### src/rtl/stim_check_seq.sv
// stim_check_seq: stimulus sequencer with in-order loopback response checker.
// Optional response watchdog is enabled by defining STIM_CHECK_TIMEOUT_EN.
module stim_check_seq #(
    parameter int          DATA_W  = 8,
    parameter int          NUM_VEC = 16,
    parameter logic [31:0] SEED    = 32'hA5,
    parameter int          MAX_OUT = 4
) (
    input  logic              clk,
    input  logic              rst_n,
    input  logic              start,
    output logic              stim_valid,
    input  logic              stim_ready,
    output logic [DATA_W-1:0] stim_data,
    input  logic              rsp_valid,
    input  logic [DATA_W-1:0] rsp_data,
    output logic              busy,
    output logic              done,
    output logic              pass,
    output logic [7:0]        err_count,
    output logic [7:0]        vec_count
);

    localparam int AW = $clog2(MAX_OUT);
    localparam int PW = AW + 1;
    localparam logic [PW-1:0]     FULL   = PW'(MAX_OUT);
    localparam logic [7:0]        LAST   = 8'(NUM_VEC - 1);
    localparam logic [DATA_W-1:0] SEED_W = SEED[DATA_W-1:0];

    typedef enum logic [1:0] {IDLE, RUN, DRAIN, DONE} state_t;

    state_t            state;
    state_t            state_nx;
    logic [DATA_W-1:0] fifo [MAX_OUT];
    logic [PW-1:0]     wr_ptr;
    logic [PW-1:0]     rd_ptr;
    logic [PW-1:0]     occ;
    logic              hs;
    logic              pop;
    logic              spur;
    logic              mism;
    logic              restart;
    logic              timeout;
    logic [8:0]        err_sum;
    logic [7:0]        err_next;

    assign occ        = wr_ptr - rd_ptr;
    assign stim_valid = (state == RUN) && (occ < FULL);
    assign hs         = stim_valid && stim_ready;
    assign pop        = rsp_valid && (state != IDLE) && (occ != '0);
    assign spur       = rsp_valid && (state != IDLE) && (occ == '0);
    assign mism       = pop && (fifo[rd_ptr[AW-1:0]] != rsp_data);
    assign restart    = start && ((state == IDLE) || (state == DONE));

`ifdef STIM_CHECK_TIMEOUT_EN
    logic [15:0] wd;
    logic        active;

    assign active  = (state == RUN) || (state == DRAIN);
    assign timeout = active && (occ != '0) && !rsp_valid && (wd == 16'd1023);

    // Watchdog: counts cycles with words outstanding and no response
    always_ff @(posedge clk or negedge rst_n) begin
        if (!rst_n) begin
            wd <= '0;
        end else if (!active || (occ == '0) || rsp_valid || timeout) begin
            wd <= '0;
        end else begin
            wd <= wd + 16'd1;
        end
    end
`else
    assign timeout = 1'b0;
`endif

    // Next error count; a timeout charges every unanswered word
    always_comb begin
        err_sum = {1'b0, err_count} + {8'd0, (mism | spur)};
        if (timeout) begin
            err_sum = err_sum + 9'(occ) + {8'd0, hs};
        end
        err_next = err_sum[8] ? 8'hFF : err_sum[7:0];
    end

    // Run-state transitions
    always_comb begin
        state_nx = state;
        case (state)
            IDLE:  if (start) state_nx = RUN;
            RUN: begin
                if (timeout) begin
                    state_nx = DONE;
                end else if (hs && (vec_count == LAST)) begin
                    state_nx = DRAIN;
                end
            end
            DRAIN: if (timeout || (occ == '0)) state_nx = DONE;
            DONE:  if (start) state_nx = RUN;
            default: state_nx = IDLE;
        endcase
    end

    // Sequencer state, counters, pointers and registered status outputs
    always_ff @(posedge clk or negedge rst_n) begin
        if (!rst_n) begin
            state     <= IDLE;
            stim_data <= '0;
            wr_ptr    <= '0;
            rd_ptr    <= '0;
            vec_count <= '0;
            err_count <= '0;
            busy      <= 1'b0;
            done      <= 1'b0;
            pass      <= 1'b0;
        end else begin
            state <= state_nx;
            busy  <= (state_nx == RUN) || (state_nx == DRAIN);
            done  <= (state_nx == DONE);
            pass  <= (state_nx == DONE) && (err_next == 8'd0);
            if (restart) begin
                stim_data <= SEED_W;
                wr_ptr    <= '0;
                rd_ptr    <= '0;
                vec_count <= '0;
                err_count <= '0;
            end else begin
                err_count <= err_next;
                if (hs) begin
                    stim_data <= stim_data + DATA_W'(1);
                    wr_ptr    <= wr_ptr + PW'(1);
                    vec_count <= vec_count + 8'd1;
                end
                if (timeout) begin
                    rd_ptr <= wr_ptr + PW'(hs);
                end else if (pop) begin
                    rd_ptr <= rd_ptr + PW'(1);
                end
            end
        end
    end

    // Expected-word store, written on every accepted stimulus word
    always_ff @(posedge clk) begin
        if (hs) begin
            fifo[wr_ptr[AW-1:0]] <= stim_data;
        end
    end

endmodule

### config.mk
export PLATFORM = ihp-sg13g2
export DESIGN_NAME = stim_check_seq
export DESIGN_NICKNAME = d
export VERILOG_FILES = /design/src/rtl/stim_check_seq.sv
export SDC_FILE = /design/constraint.sdc
export NUM_CORES = 1
export LEC_CHECK = 0
export BUFFER_PORTS_ARGS = -buffer_cell sg13g2_buf_1
export CELL_PAD_IN_SITES_DETAIL_PLACEMENT = 2
export CELL_PAD_IN_SITES_GLOBAL_PLACEMENT = 2
export CORE_MARGIN = 22
export CORE_UTILIZATION = 30
export CTS_CLUSTER_DIAMETER = 120
export CTS_CLUSTER_SIZE = 8
export DETAILED_ROUTE_END_ITERATION = 10
export PLACE_DENSITY_LB_ADDON = 0.08
export SYNTH_ARGS = -nofsm -noshare
export SYNTH_HDL_FRONTEND = slang
export SYNTH_SLANG_ARGS = --single-unit
### constraint.sdc
create_clock -name clk -period 2 [get_ports clk]
set_input_delay 0.1 -clock clk [delete_from_list [all_inputs] [get_ports clk]]
set_output_delay 0.1 -clock clk [all_outputs]
set_load 0.02 [all_outputs]
### After elaboration in Yosys (flattened, before gate mapping)

Memory sizes are Yosys's and may differ from the RTL's.
Index checks and enable logic that the tools add are counted.

| operators by class | value |
|---|---|
| eq/ne operators | 8 |
| reductions and logical operators | 19 |
| add/sub/neg operators | 6 |
| bitwise gates (word level) | 1 |
| multiplexer cells | 16 |
| order comparisons | 1 |

Operators with widths:

| kind | count |
|---|---|
| $mux 8 | 6 |
| $add 8x1->8 const B | 2 |
| $mux 3 | 4 |
| $add 8x1->9 | 1 |
| $logic_and 1x1->1 | 9 |
| $eq 2x2->1 const B | 4 |
| $eq 8x4->1 const B | 1 |
| $logic_not 8->1 | 1 |
| $ne 8x8->1 | 1 |
| $add 3x1->3 const B | 2 |
| $mux 2 | 3 |
| $pmux 2 s3 | 1 |
| $reduce_bool 2->1 | 3 |
| $eq 2x1->1 const B | 2 |
| $logic_not 3->1 | 1 |
| $lt 3x3->1 const B | 1 |
| $reduce_bool 3->1 | 1 |
| $sub 3x3->3 | 1 |
| $logic_not 2->1 | 1 |
| $logic_or 1x1->1 | 2 |
| $mux 1 | 2 |
| $reduce_or 2->1 | 1 |
| $or 1x1->1 | 1 |

| storage, ports and cells | value |
|---|---|
| word-level logic and storage cells | 61 |
| register bits | 35 |
| memories kept | 1 |
| RAM bits | 32 |

Memories:

| name | depth | width | read ports | clocked after memory_dff | write ports | RTL line | text |
|---|---|---|---|---|---|---|---|
| fifo | 4 | 8 | 1 | 0 | 1 | 34 | `logic [DATA_W-1:0] fifo [MAX_OUT];` |

### Depth between registers and ports, before layout

Gate-level depths: netlist (run 1).

| logic depth | value |
|---|---|
| depth in word-level cells | 9 |
| depth in mapped cells | 10 |
| gate-level depth less buffers | 7 |

### Least setup slack after synthesis (run 1)

OpenSTA, ideal clock, no wires.

| path | value |
|---|---|
| path type | register to register |
| start | reg wr_ptr[0] |
| end | mem fifo[0][4] |
| library setup time | 0.123 ns |
| data required time | 1.877 ns |
| setup slack | 0.621 ns |
| data arrival time | 1.255 ns |
| buffers on the path | 0 |
| cell stages (with the launch flop) | 8 |
| clock period less this slack | 1.379 ns |
| cells stage by stage | dfrbpq_1 -> nand2b_1 -> o21ai_1 -> nand3_1 -> a21oi_2 -> nand2_1 -> nor3_2 -> mux2_1 |

| between the ends | value |
|---|---|
| cells in the longest elaborated chain, start to end | 6 |

RTL lines:

| item | RTL line | text |
|---|---|---|
| start: declaration | 35 | `logic [PW-1:0] wr_ptr;` |
| start signal: assignment | 130 | `wr_ptr <= wr_ptr + PW'(1);` |
| $sub 3x3->3 | 47 | `assign occ = wr_ptr - rd_ptr;` |
| $lt 3x3->1 | 48 | `assign stim_valid = (state == RUN) && (occ < FULL);` |
| $logic_and 1x1->1 | 48 |  |
| $logic_and 1x1->1 | 49 | `assign hs = stim_valid && stim_ready;` |
| $mux 1 | 144 | `if (hs) begin` |
| $mux 1 (not written as such) | 145 | `fifo[wr_ptr[AW-1:0]] <= stim_data;` |
| end: declaration | 34 |  |

Parallel ways exist; a longest one is shown, timed or not.

### Final worst setup path (run 1)

| path | value |
|---|---|
| start | reg rd_ptr[0] |
| end | reg err_count[6] |

| between the ends | value |
|---|---|
| cells in the longest elaborated chain, start to end | 8 |
| elaborated cells between the ends (all ways) | 12 |
| those cells by class | add/sub: 2; eq/ne: 1; mux: 2; bitwise: 1; reduce/logical: 5; memory: 1 |

RTL lines:

| item | RTL line | text |
|---|---|---|
| start: declaration | 36 | `logic [PW-1:0] rd_ptr;` |
| start signal: assignment | 134 | `rd_ptr <= wr_ptr + PW'(hs);` |
| start signal: assignment | 136 | `rd_ptr <= rd_ptr + PW'(1);` |
| $sub 3x3->3 | 47 |  |
| $reduce_bool 3->1 | 50 | `assign pop = rsp_valid && (state != IDLE) && (occ != '0);` |
| $logic_and 1x1->1 | 50 |  |
| $logic_and 1x1->1 | 52 | `assign mism = pop && (fifo[rd_ptr[AW-1:0]] != rsp_data);` |
| $or 1x1->1 (*) | 78 | `err_sum = {1'b0, err_count} + {8'd0, (mism \| spur)};` |
| $add 8x1->9 (*) | 78 |  |
| $mux 8 (*) | 82 | `err_next = err_sum[8] ? 8'hFF : err_sum[7:0];` |
| $mux 8 (*) | 120 | `if (restart) begin` |
| end signal: assignment | 127 | `err_count <= err_next;` |
| end: declaration | 20 | `output logic [7:0] err_count,` |

Every way passes the cells marked *; elsewhere a longest branch is shown, timed or not.
A chain may end at the register's enable or synchronous reset.

==> impl_metrics.json, run 1 <==
{
  "routabilityCongestion": 0.496,
  "layout.nets": 423,
  "n_fill_cell": 1381,
  "grt_pass1_vias": 2932,
  "cts_setup_buffers": 0,
  "ir_drop_mv": 9.76,
  "cts_made_buffers": 17,
  "fin_skew_ps": 5.74,
  "layout_commonest_cell": "dfrbpq_1",
  "netlist_top_cells_area": "dfrbpq_1 52%, mux2_1 15%, xor2_1 4.2%",
  "path_class": "flop to flop",
  "whs_ps": 138,
  "worst_pin_slew_ps": 323,
  "die_y_um": 188,
  "grt_first_pass_wirelength_um": 20800,
  "antenna_cells": 0,
  "cts_resized": 0,
  "syn-cell-area_um2": 6250,
  "port_buffers": 40,
  "timing.fmax_mhz": 577,
  "setup_tns_ps": 0,
  "antenna_found_initial": 0,
  "cap_violations": 0,
  "drive_gt1_share_pct": 5.23,
  "clk_latency_ps": 300,
  "first_iter_violations": 69,
  "dp_hpwl_um": 9620,
  "root_buffer": "buf_8",
  "p_leak_nw": 853,
  "synth_top_area_cell": "dfrbpq_1",
  "synth-seq-cells": 67,
  "ios": 41,
  "dieArea_um2": 35500,
  "cts_tree": "done",
  "clock_sinks": 67,
  "cts_max_level": 4,
  "track_usage_pct": 5.28,
  "taps": 0,
  "period_share_pct": 86.7,
  "ctsHoldBuffers": 0,
  "synth.yosys.seq_area_share_pct": 52.5,
  "grt_overflow": 0,
  "failed_checks": "fanout limit",
  "drt_wl_total_um": 12900,
  "max_slew_margin_pct": 87.1,
  "drv_fanout": 1,
  "fin_crit_ps": 1730,
  "crit_path_max_fanout": 8,
  "cts_max_path_buffers": 2,
  "syn_to_final_growth_pct": 21.1,
  "rsz0062_at_grt": "false",
  "routedWlPerCell_um": 30.6,
  "grt_max_degree": 17,
  "synth_cells": 314,
  "clk_pin_slew_ps": 30,
  "crit_required_ps": 2160,
  "avgViaCountPerCell": 6.00,
  "final-setup-viol-count": 0,
  "cp.arrival_ps": 1890,
  "power_density_nw_per_um2": 774,
  "postRouteAntennaNets": 0,
  "drc": 0,
  "cp-start-kind": "flop",
  "chipWidth_um": 188,
  "via_count": 2524,
  "slew_violations": 0,
  "avgSynthCellArea_um2": 19.9,
  "coreArea_um2": 20700,
  "min_path_type": "input pin to async pin",
  "start_util_pct": 30.2,
  "dr.pass1.iters": 4,
  "fp-row-count": 38,
  "synth_cell_types": 32,
  "outcome": "complete, but fails checks",
  "netlist.area_leader.share_pct": 52.5,
  "final_cell_mix": "67 x dfrbpq_1, 59 x buf_1, 50 x mux2_1, 32 x tiehi, 24 x inv_1",
  "synth_warnings": 1,
  "finalHoldViolCount": 0,
  "endpoint_kind": "flop"
}
flip-flops by register name, indices dropped and copies added, names as in the netlist:
register / count
busy: 1
done: 1
err_count: 8
fifo: 32
pass: 1
rd_ptr: 3
state: 2
stim_data: 8
vec_count: 8
wr_ptr: 3
synthesized netlist by cell type:
cell type	instances
and4_1	4
nand4_1	7
buf_2	2
and3_1	2
nor4_1	5
or4_1	1
and2_1	11
nand3_1	18
nor3_2	1
xnor2_1	17
o21ai_1	10
nor3_1	3
a21oi_1	9
tiehi	1
nor2b_1	6
nand2b_1	6
mux2_1	50
nand3b_1	1
inv_1	11
buf_1	8
nand2_1	16
nor2_1	18
buf_8	2
mux4_1	1
xor2_1	18
buf_4	4
or3_1	1
a21o_1	3
or2_1	3
a221oi_1	7
dfrbpq_1	67
a21oi_2	1
power breakdown:
part | internal (mW) | switching [mW] | total (mW)
sequential | 2.38 | 0.275 | 2.66
combinational | 0.708 | 0.784 | 1.49
clock | 1.21 | 0.500 | 1.72
final cells by class:
| cell class | instances | area (um^2) | area share [%] |
|---|---|---|---|
| flip-flops and latches | 67 | 3280 | 43.3 |
| multi-input cells | 219 | 2720 | 36.0 |
| clock buffers | 17 | 749 | 9.89 |
| repair buffers | 62 | 455 | 6.01 |
| tie cells | 32 | 232 | 3.07 |
| clock inverters | 13 | 70.8 | 0.934 |
| inverters | 11 | 59.9 | 0.791 |
critical path, stage by stage (launching register included):
cell      delay (ps)
dfrbpq_1         270
buf_2            200
mux2_1           190
xnor2_1          120
nand4_1          120
mux2_1           170
or2_1            170
buf_1            130
and2_1           100
a221oi_1         110
per-layer routing:
layer	track usage (%)	vias to the layer above	wire (um)
Metal1	-	1331	-
Metal2	12.8	1187	6840
Metal3	8.72	6	6010
Metal4	0	0	53
Metal5	0	-	0
path summary, 6_finish.rpt:
check / endpoint / start / depth (start not counted) / slack (ps)
worst max-delay path: err_count[6] / rd_ptr[0] / 9 / 270
max in group asynchronous: err_count[6] / rst_n / 3 / 1330
worst min-delay path: vec_count[5] / rst_n / 1 / 140
worst max register to register: err_count[6] / rd_ptr[0] / 9 / 270
min in group clk: err_count[6] / start / 2 / 140
worst min register to register: wr_ptr[2] / wr_ptr[2] / 1 / 320
cell families (layout without fill, tap and decap cells):
group           after synthesis  after routing  share of synthesized area (%)
simple gates                103            103                           15.1
flops                        67             67                           52.5
mux                          51             51                           15.1
xor+xnor                     35             35                           8.12
compound gates               30             30                           5.22
buf+inv                      27            103                           3.86
other cells                   1             32                          0.116
metrics by stage:
| step | std cells | power, mW | setup slack (ps) | utilization [%] | cell area, um^2 |
|---|---|---|---|---|---|
| after CTS | 421 | 5.96 | 225 | 36.6 | 7570 |
| after floorplan | 345 | 3.76 | 621 | - | 6480 |
| after global routing | 421 | 6.21 | 83.0 | 36.6 | 7570 |
| final | 421 | 5.86 | 266 | 36.6 | 7570 |
| after detailed placement | 391 | 4.20 | 240 | 32.6 | 6750 |
| after global placement | 391 | 4.19 | 229 | 32.6 | 6750 |
No activity file was read; power rests on OpenSTA's default activity.
==> run 2, diff against run 1 <==
--- a/config.mk
+++ b/config.mk
@@ -13,6 +13,7 @@
 export CTS_CLUSTER_DIAMETER = 120
 export CTS_CLUSTER_SIZE = 8
 export DETAILED_ROUTE_END_ITERATION = 10
+export HOLD_SLACK_MARGIN = 0.15
 export PLACE_DENSITY_LB_ADDON = 0.08
 export SYNTH_ARGS = -nofsm -noshare
 export SYNTH_HDL_FRONTEND = slang
==> impl_metrics.json, run 2 (synthesis gave the netlist of run 1 again) <==
{
  "outcome": "complete, but fails checks",
  "failed_checks": "fanout limit",
  "ir_drop_mv": 9.77,
  "pwr-share-clk_pct": 29.3,
  "root_buffer": "buf_8",
  "seqCellArea_um2": 3280,
  "dr.pass1.iters": 4,
  "placed_area_um2": 6750,
  "fp-row-count": 38,
  "grt_first_pass_wirelength_um": 20800,
  "cts_resized": 0,
  "rrSetupSlack_ps": 260,
  "die_y_um": 188,
  "reg2reg_to": "err_count[6]",
  "antenna_cells": 0,
  "fin_crit_ps": 1740,
  "syn_to_final_growth_pct": 21.6,
  "final_cell_mix": "67 x dfrbpq_1, 59 x buf_1, 50 x mux2_1, 32 x tiehi, 24 x inv_1",
  "routedWlPerCell_um": 30.6,
  "via_count": 2508,
  "taps": 0,
  "drv_fanout": 1,
  "ctsHoldBuffers": 2,
  "track_usage_pct": 5.28,
  "final_cells": 423,
  "antenna_found_initial": 0,
  "max_slew_margin_pct": 87.3,
  "setup_tns_ps": 0,
  "pre_cts_ws_ps": 240,
  "fin_util_pct": 36.8,
  "dp_cells": 391,
  "first_iter_violations": 67,
  "cts_max_level": 4,
  "clk_latency_ps": 300,
  "min_path_type": "input pin to flop",
  "cts_made_buffers": 17,
  "p_sw_mw": 1.56,
  "p_total_mw": 5.87,
  "n_fill_cell": 1378,
  "layout_commonest_cell": "dfrbpq_1",
  "multi_input_area_um2": 2720,
  "port_buffers": 40,
  "p_sw_share_pct": 26.6,
  "grt_pass1_vias": 2937,
  "cts_max_path_buffers": 2,
  "coreArea_um2": 20700,
  "worst_pin_slew_ps": 317,
  "postRouteAntennaNets": 0,
  "rsz0062_at_grt": "false",
  "layout.nets": 425,
  "finalInstanceArea_um2": 7610,
  "timing.fmax_mhz": 576,
  "endpoint": "err_count[6]",
  "fin_ws_ps": 265,
  "r2r-start": "rd_ptr[0]",
  "crit_path_max_fanout": 8,
  "cts_tree": "done",
  "path_class": "flop to flop",
  "clk_pin_slew_ps": 30,
  "routabilityCongestion": 0.496,
  "cp-start-kind": "flop",
  "drc": 0,
  "period_share_pct": 86.8,
  "cap_violations": 0,
  "cts_setup_buffers": 0,
  "ios": 41,
  "crit_required_ps": 2160,
  "critPathLaunch": "rd_ptr[0]",
  "clock_sinks": 67,
  "fin_skew_ps": 5.29,
  "dp_hpwl_um": 9620,
  "cp.arrival_ps": 1890,
  "seqPwrFrac_pct": 45.3,
  "final-setup-viol-count": 0,
  "drt_wl_total_um": 12900,
  "pwr-share-comb_pct": 25.5,
  "p_leak_nw": 852,
  "start_util_pct": 30.2,
  "grt_max_degree": 17,
  "whs_ps": 199,
  "drive_gt1_share_pct": 5.20,
  "r2r_cells": 9,
  "power_density_nw_per_um2": 772,
  "dieArea_um2": 35500,
  "slew_violations": 0,
  "endpoint_kind": "flop",
  "chipWidth_um": 188,
  "grt_overflow": 0,
  "intPower_mw": 4.31,
  "avgViaCountPerCell": 5.93,
  "largest_register_ffs": 32,
  "finalHoldViolCount": 0
}
run 2: how the worst min path moves through the flow:
| stage | startpoint | endpoint | cells past startpoint |
|---|---|---|---|
| after floorplan | start | err_count[3] | 1 |
| after global placement | fifo[0][5] | fifo[0][5] | 1 |
| after detailed placement | fifo[1][2] | fifo[1][2] | 1 |
| after CTS | rsp_valid | err_count[0] | 5 |
| after global routing | rsp_valid | err_count[0] | 5 |
| final | rsp_valid | err_count[0] | 5 |
run 2: metal layers:
layer,wire length [um],track usage [%]
Metal2,6890,12.9
Metal3,5980,8.73
Metal4,53,0
Metal5,0,0
run 2: critical path, stage by stage (launching register included):
cell	delay [ps]
dfrbpq_1	270
buf_2	200
mux2_1	190
xnor2_1	120
nand4_1	120
mux2_1	170
or2_1	170
buf_1	130
and2_1	100
a221oi_1	110
run 2: power groups by stage:
stage	logic (mW)	clock network (mW)	registers, mW
after global routing	1.67	1.82	2.72
after CTS	1.53	1.75	2.67
after floorplan	1.09	0	2.67
final	1.49	1.72	2.66
after detailed placement	1.52	0	2.68
after global placement	1.50	0	2.69
run 2: final cells by class:
cell class	instances	share of cell area, %
tie cells	32	3.05
clock inverters	13	0.930
clock buffers	17	9.85
flip-flops and latches	67	43.2
repair buffers	64	6.42
multi-input cells	219	35.8
inverters	11	0.787
==> run 3, diff against run 2 <==
--- a/config.mk
+++ b/config.mk
@@ -9,7 +9,7 @@
 export CELL_PAD_IN_SITES_DETAIL_PLACEMENT = 2
 export CELL_PAD_IN_SITES_GLOBAL_PLACEMENT = 2
 export CORE_MARGIN = 22
-export CORE_UTILIZATION = 30
+export CORE_UTILIZATION = 41
 export CTS_CLUSTER_DIAMETER = 120
 export CTS_CLUSTER_SIZE = 8
 export DETAILED_ROUTE_END_ITERATION = 10
==> impl_metrics.json, run 3 (synthesis gave the netlist of run 1 again) <==
{
  "drv_fanout": 1,
  "rsz0062_at_grt": "false",
  "outcome": "complete, but fails checks",
  "top_layer_used": "Metal4",
  "worst_pin_slew_ps": 304,
  "cts_max_path_buffers": 2,
  "endpoint_kind": "flop",
  "seqCellArea_um2": 3280,
  "slowest_delay_ps": 280,
  "drc": 0,
  "wl_metal3_um": 5690,
  "avgViaCountPerCell": 6.01,
  "cts_setup_buffers": 0,
  "root_buffer": "buf_4",
  "failed_checks": "fanout limit",
  "period_share_pct": 89.4,
  "coreArea_um2": 14900,
  "via_count": 2549,
  "setup_tns_ps": 0,
  "cts_made_buffers": 17,
  "antenna_cells": 0,
  "finalInstanceArea_um2": 7290,
  "cp_slowest_cell": "dfrbpq_1",
  "path_class": "flop to flop",
  "fin_crit_ps": 1790,
  "dr.pass1.iters": 4,
  "taps": 0,
  "routedWlPerCell_um": 29.5,
  "p_leak_nw": 501,
  "routabilityCongestion": 0.494,
  "postRouteAntennaNets": 0,
  "clock_sinks": 67,
  "fin_skew_ps": 2.45,
  "syn_to_final_growth_pct": 16.6,
  "pre_cts_ws_ps": 150,
  "start_util_pct": 41.9,
  "drive_gt1_share_pct": 5.19,
  "max_slew_margin_pct": 87.9,
  "track_usage_pct": 6.30,
  "fin_ws_ps": 213,
  "largest_register_ffs": 32,
  "layout.nets": 426,
  "grt_pass1_vias": 2890,
  "finalHoldViolCount": 0,
  "clk_pin_slew_ps": 30,
  "layout_commonest_cell": "dfrbpq_1",
  "cp-start-kind": "flop",
  "slew_violations": 0,
  "fp-row-count": 32,
  "crit_path_max_fanout": 8,
  "grt_overflow": 0,
  "cts_max_level": 4,
  "critPathLaunch": "rd_ptr[0]",
  "multi_input_area_um2": 2720,
  "wl_metal4_um": 87,
  "n_fill_cell": 953,
  "port_buffers": 40,
  "crit_chain": "buf_8, buf_8, mux2_1, xnor2_1, nand4_1, mux2_1, or2_1, buf_1, and4_1, a221oi_1",
  "grt_first_pass_wirelength_um": 19900,
  "power_density_nw_per_um2": 714,
  "chipWidth_um": 168,
  "die_y_um": 168,
  "cp.buffers_inverters": 3,
  "final_cell_mix": "67 x dfrbpq_1, 60 x buf_1, 50 x mux2_1, 32 x tiehi, 24 x inv_1",
  "ir_drop_mv": 7.08,
  "crit_required_ps": 2190,
  "final-setup-viol-count": 0,
  "grt_max_degree": 17,
  "dieArea_um2": 28100,
  "placed_area_um2": 6790,
  "dp_hpwl_um": 9290,
  "drt-metal2-wl_um": 6730,
  "hp-start": "rsp_valid",
  "cp.arrival_ps": 1980,
  "cap_violations": 0,
  "cts_tree": "done",
  "p_total_mw": 5.21,
  "clk_latency_ps": 330,
  "first_iter_violations": 82,
  "min_path_type": "input pin to flop",
  "drt_wl_total_um": 12500,
  "cp_top_family": "simple AND/OR/NAND/NOR gates",
  "antenna_found_initial": 0,
  "r2r-start": "rd_ptr[0]",
  "timing.fmax_mhz": 560,
  "ios": 41
}
==> run 3: changes by cell type in the layout (fill, tap and decap cells not counted), sizes merged <==
cell / delta
buf: +1
==> run 3: repair_timing <==
action,4_1_cts,5_1_grt
endpoints found under the hold margin,8,0
hold buffers,2,0
resized for setup,0,1
endpoints found under the setup margin,0,2
==> run 3: power by group <==
part           total, mW  switching, mW  internal (mW)
clock               1.02          0.402          0.622
sequential          2.64          0.266           2.38
combinational       1.54          0.797          0.743
total               5.21           1.46           3.74
==> run 3: path summary, 6_finish.rpt <==
check / endpoint / slack [ps] / cells after the start
setup / recovery: err_count[3] / 210 / 10
hold / removal: err_count[0] / 170 / 5
setup reg to reg: err_count[3] / 210 / 10
hold reg to reg: wr_ptr[2] / 310 / 1
max in group asynchronous: err_count[2] / 1050 / 4
min in group asynchronous: vec_count[0] / 400 / 2
==> run 3: through the flow <==
stage / std cells / hold WS, ps / util, %
final: 424 / 167 / 48.9
after global routing: 424 / 180 / 48.9
after CTS: 424 / 172 / 48.8
after detailed placement: 392 / 307 / 45.5
after global placement: 392 / 295 / 45.5
after floorplan: 345 / 181 / -
==> run 3: per-layer routing <==
layer,vias up,track usage (%)
Metal3,17,10.1
Metal1,1327,-
Metal2,1205,15.7
Metal5,-,0
Metal4,0,0
==> run 3: worst reg2reg max path: stages (launching register included) <==
cell and delay, ps:
dfrbpq_1 280, buf_8 140, buf_8 90, mux2_1 170
xnor2_1 110, nand4_1 140, mux2_1 170, or2_1 180
buf_1 150, and4_1 110, a221oi_1 80
==> run 3: layout make-up <==
type	instances	share of cell area, %
clock buffers	17	5.38
flip-flops and latches	67	45.0
repair buffers	65	7.27
tie cells	32	3.19
multi-input cells	219	37.4
inverters	11	0.821
clock inverters	13	0.971
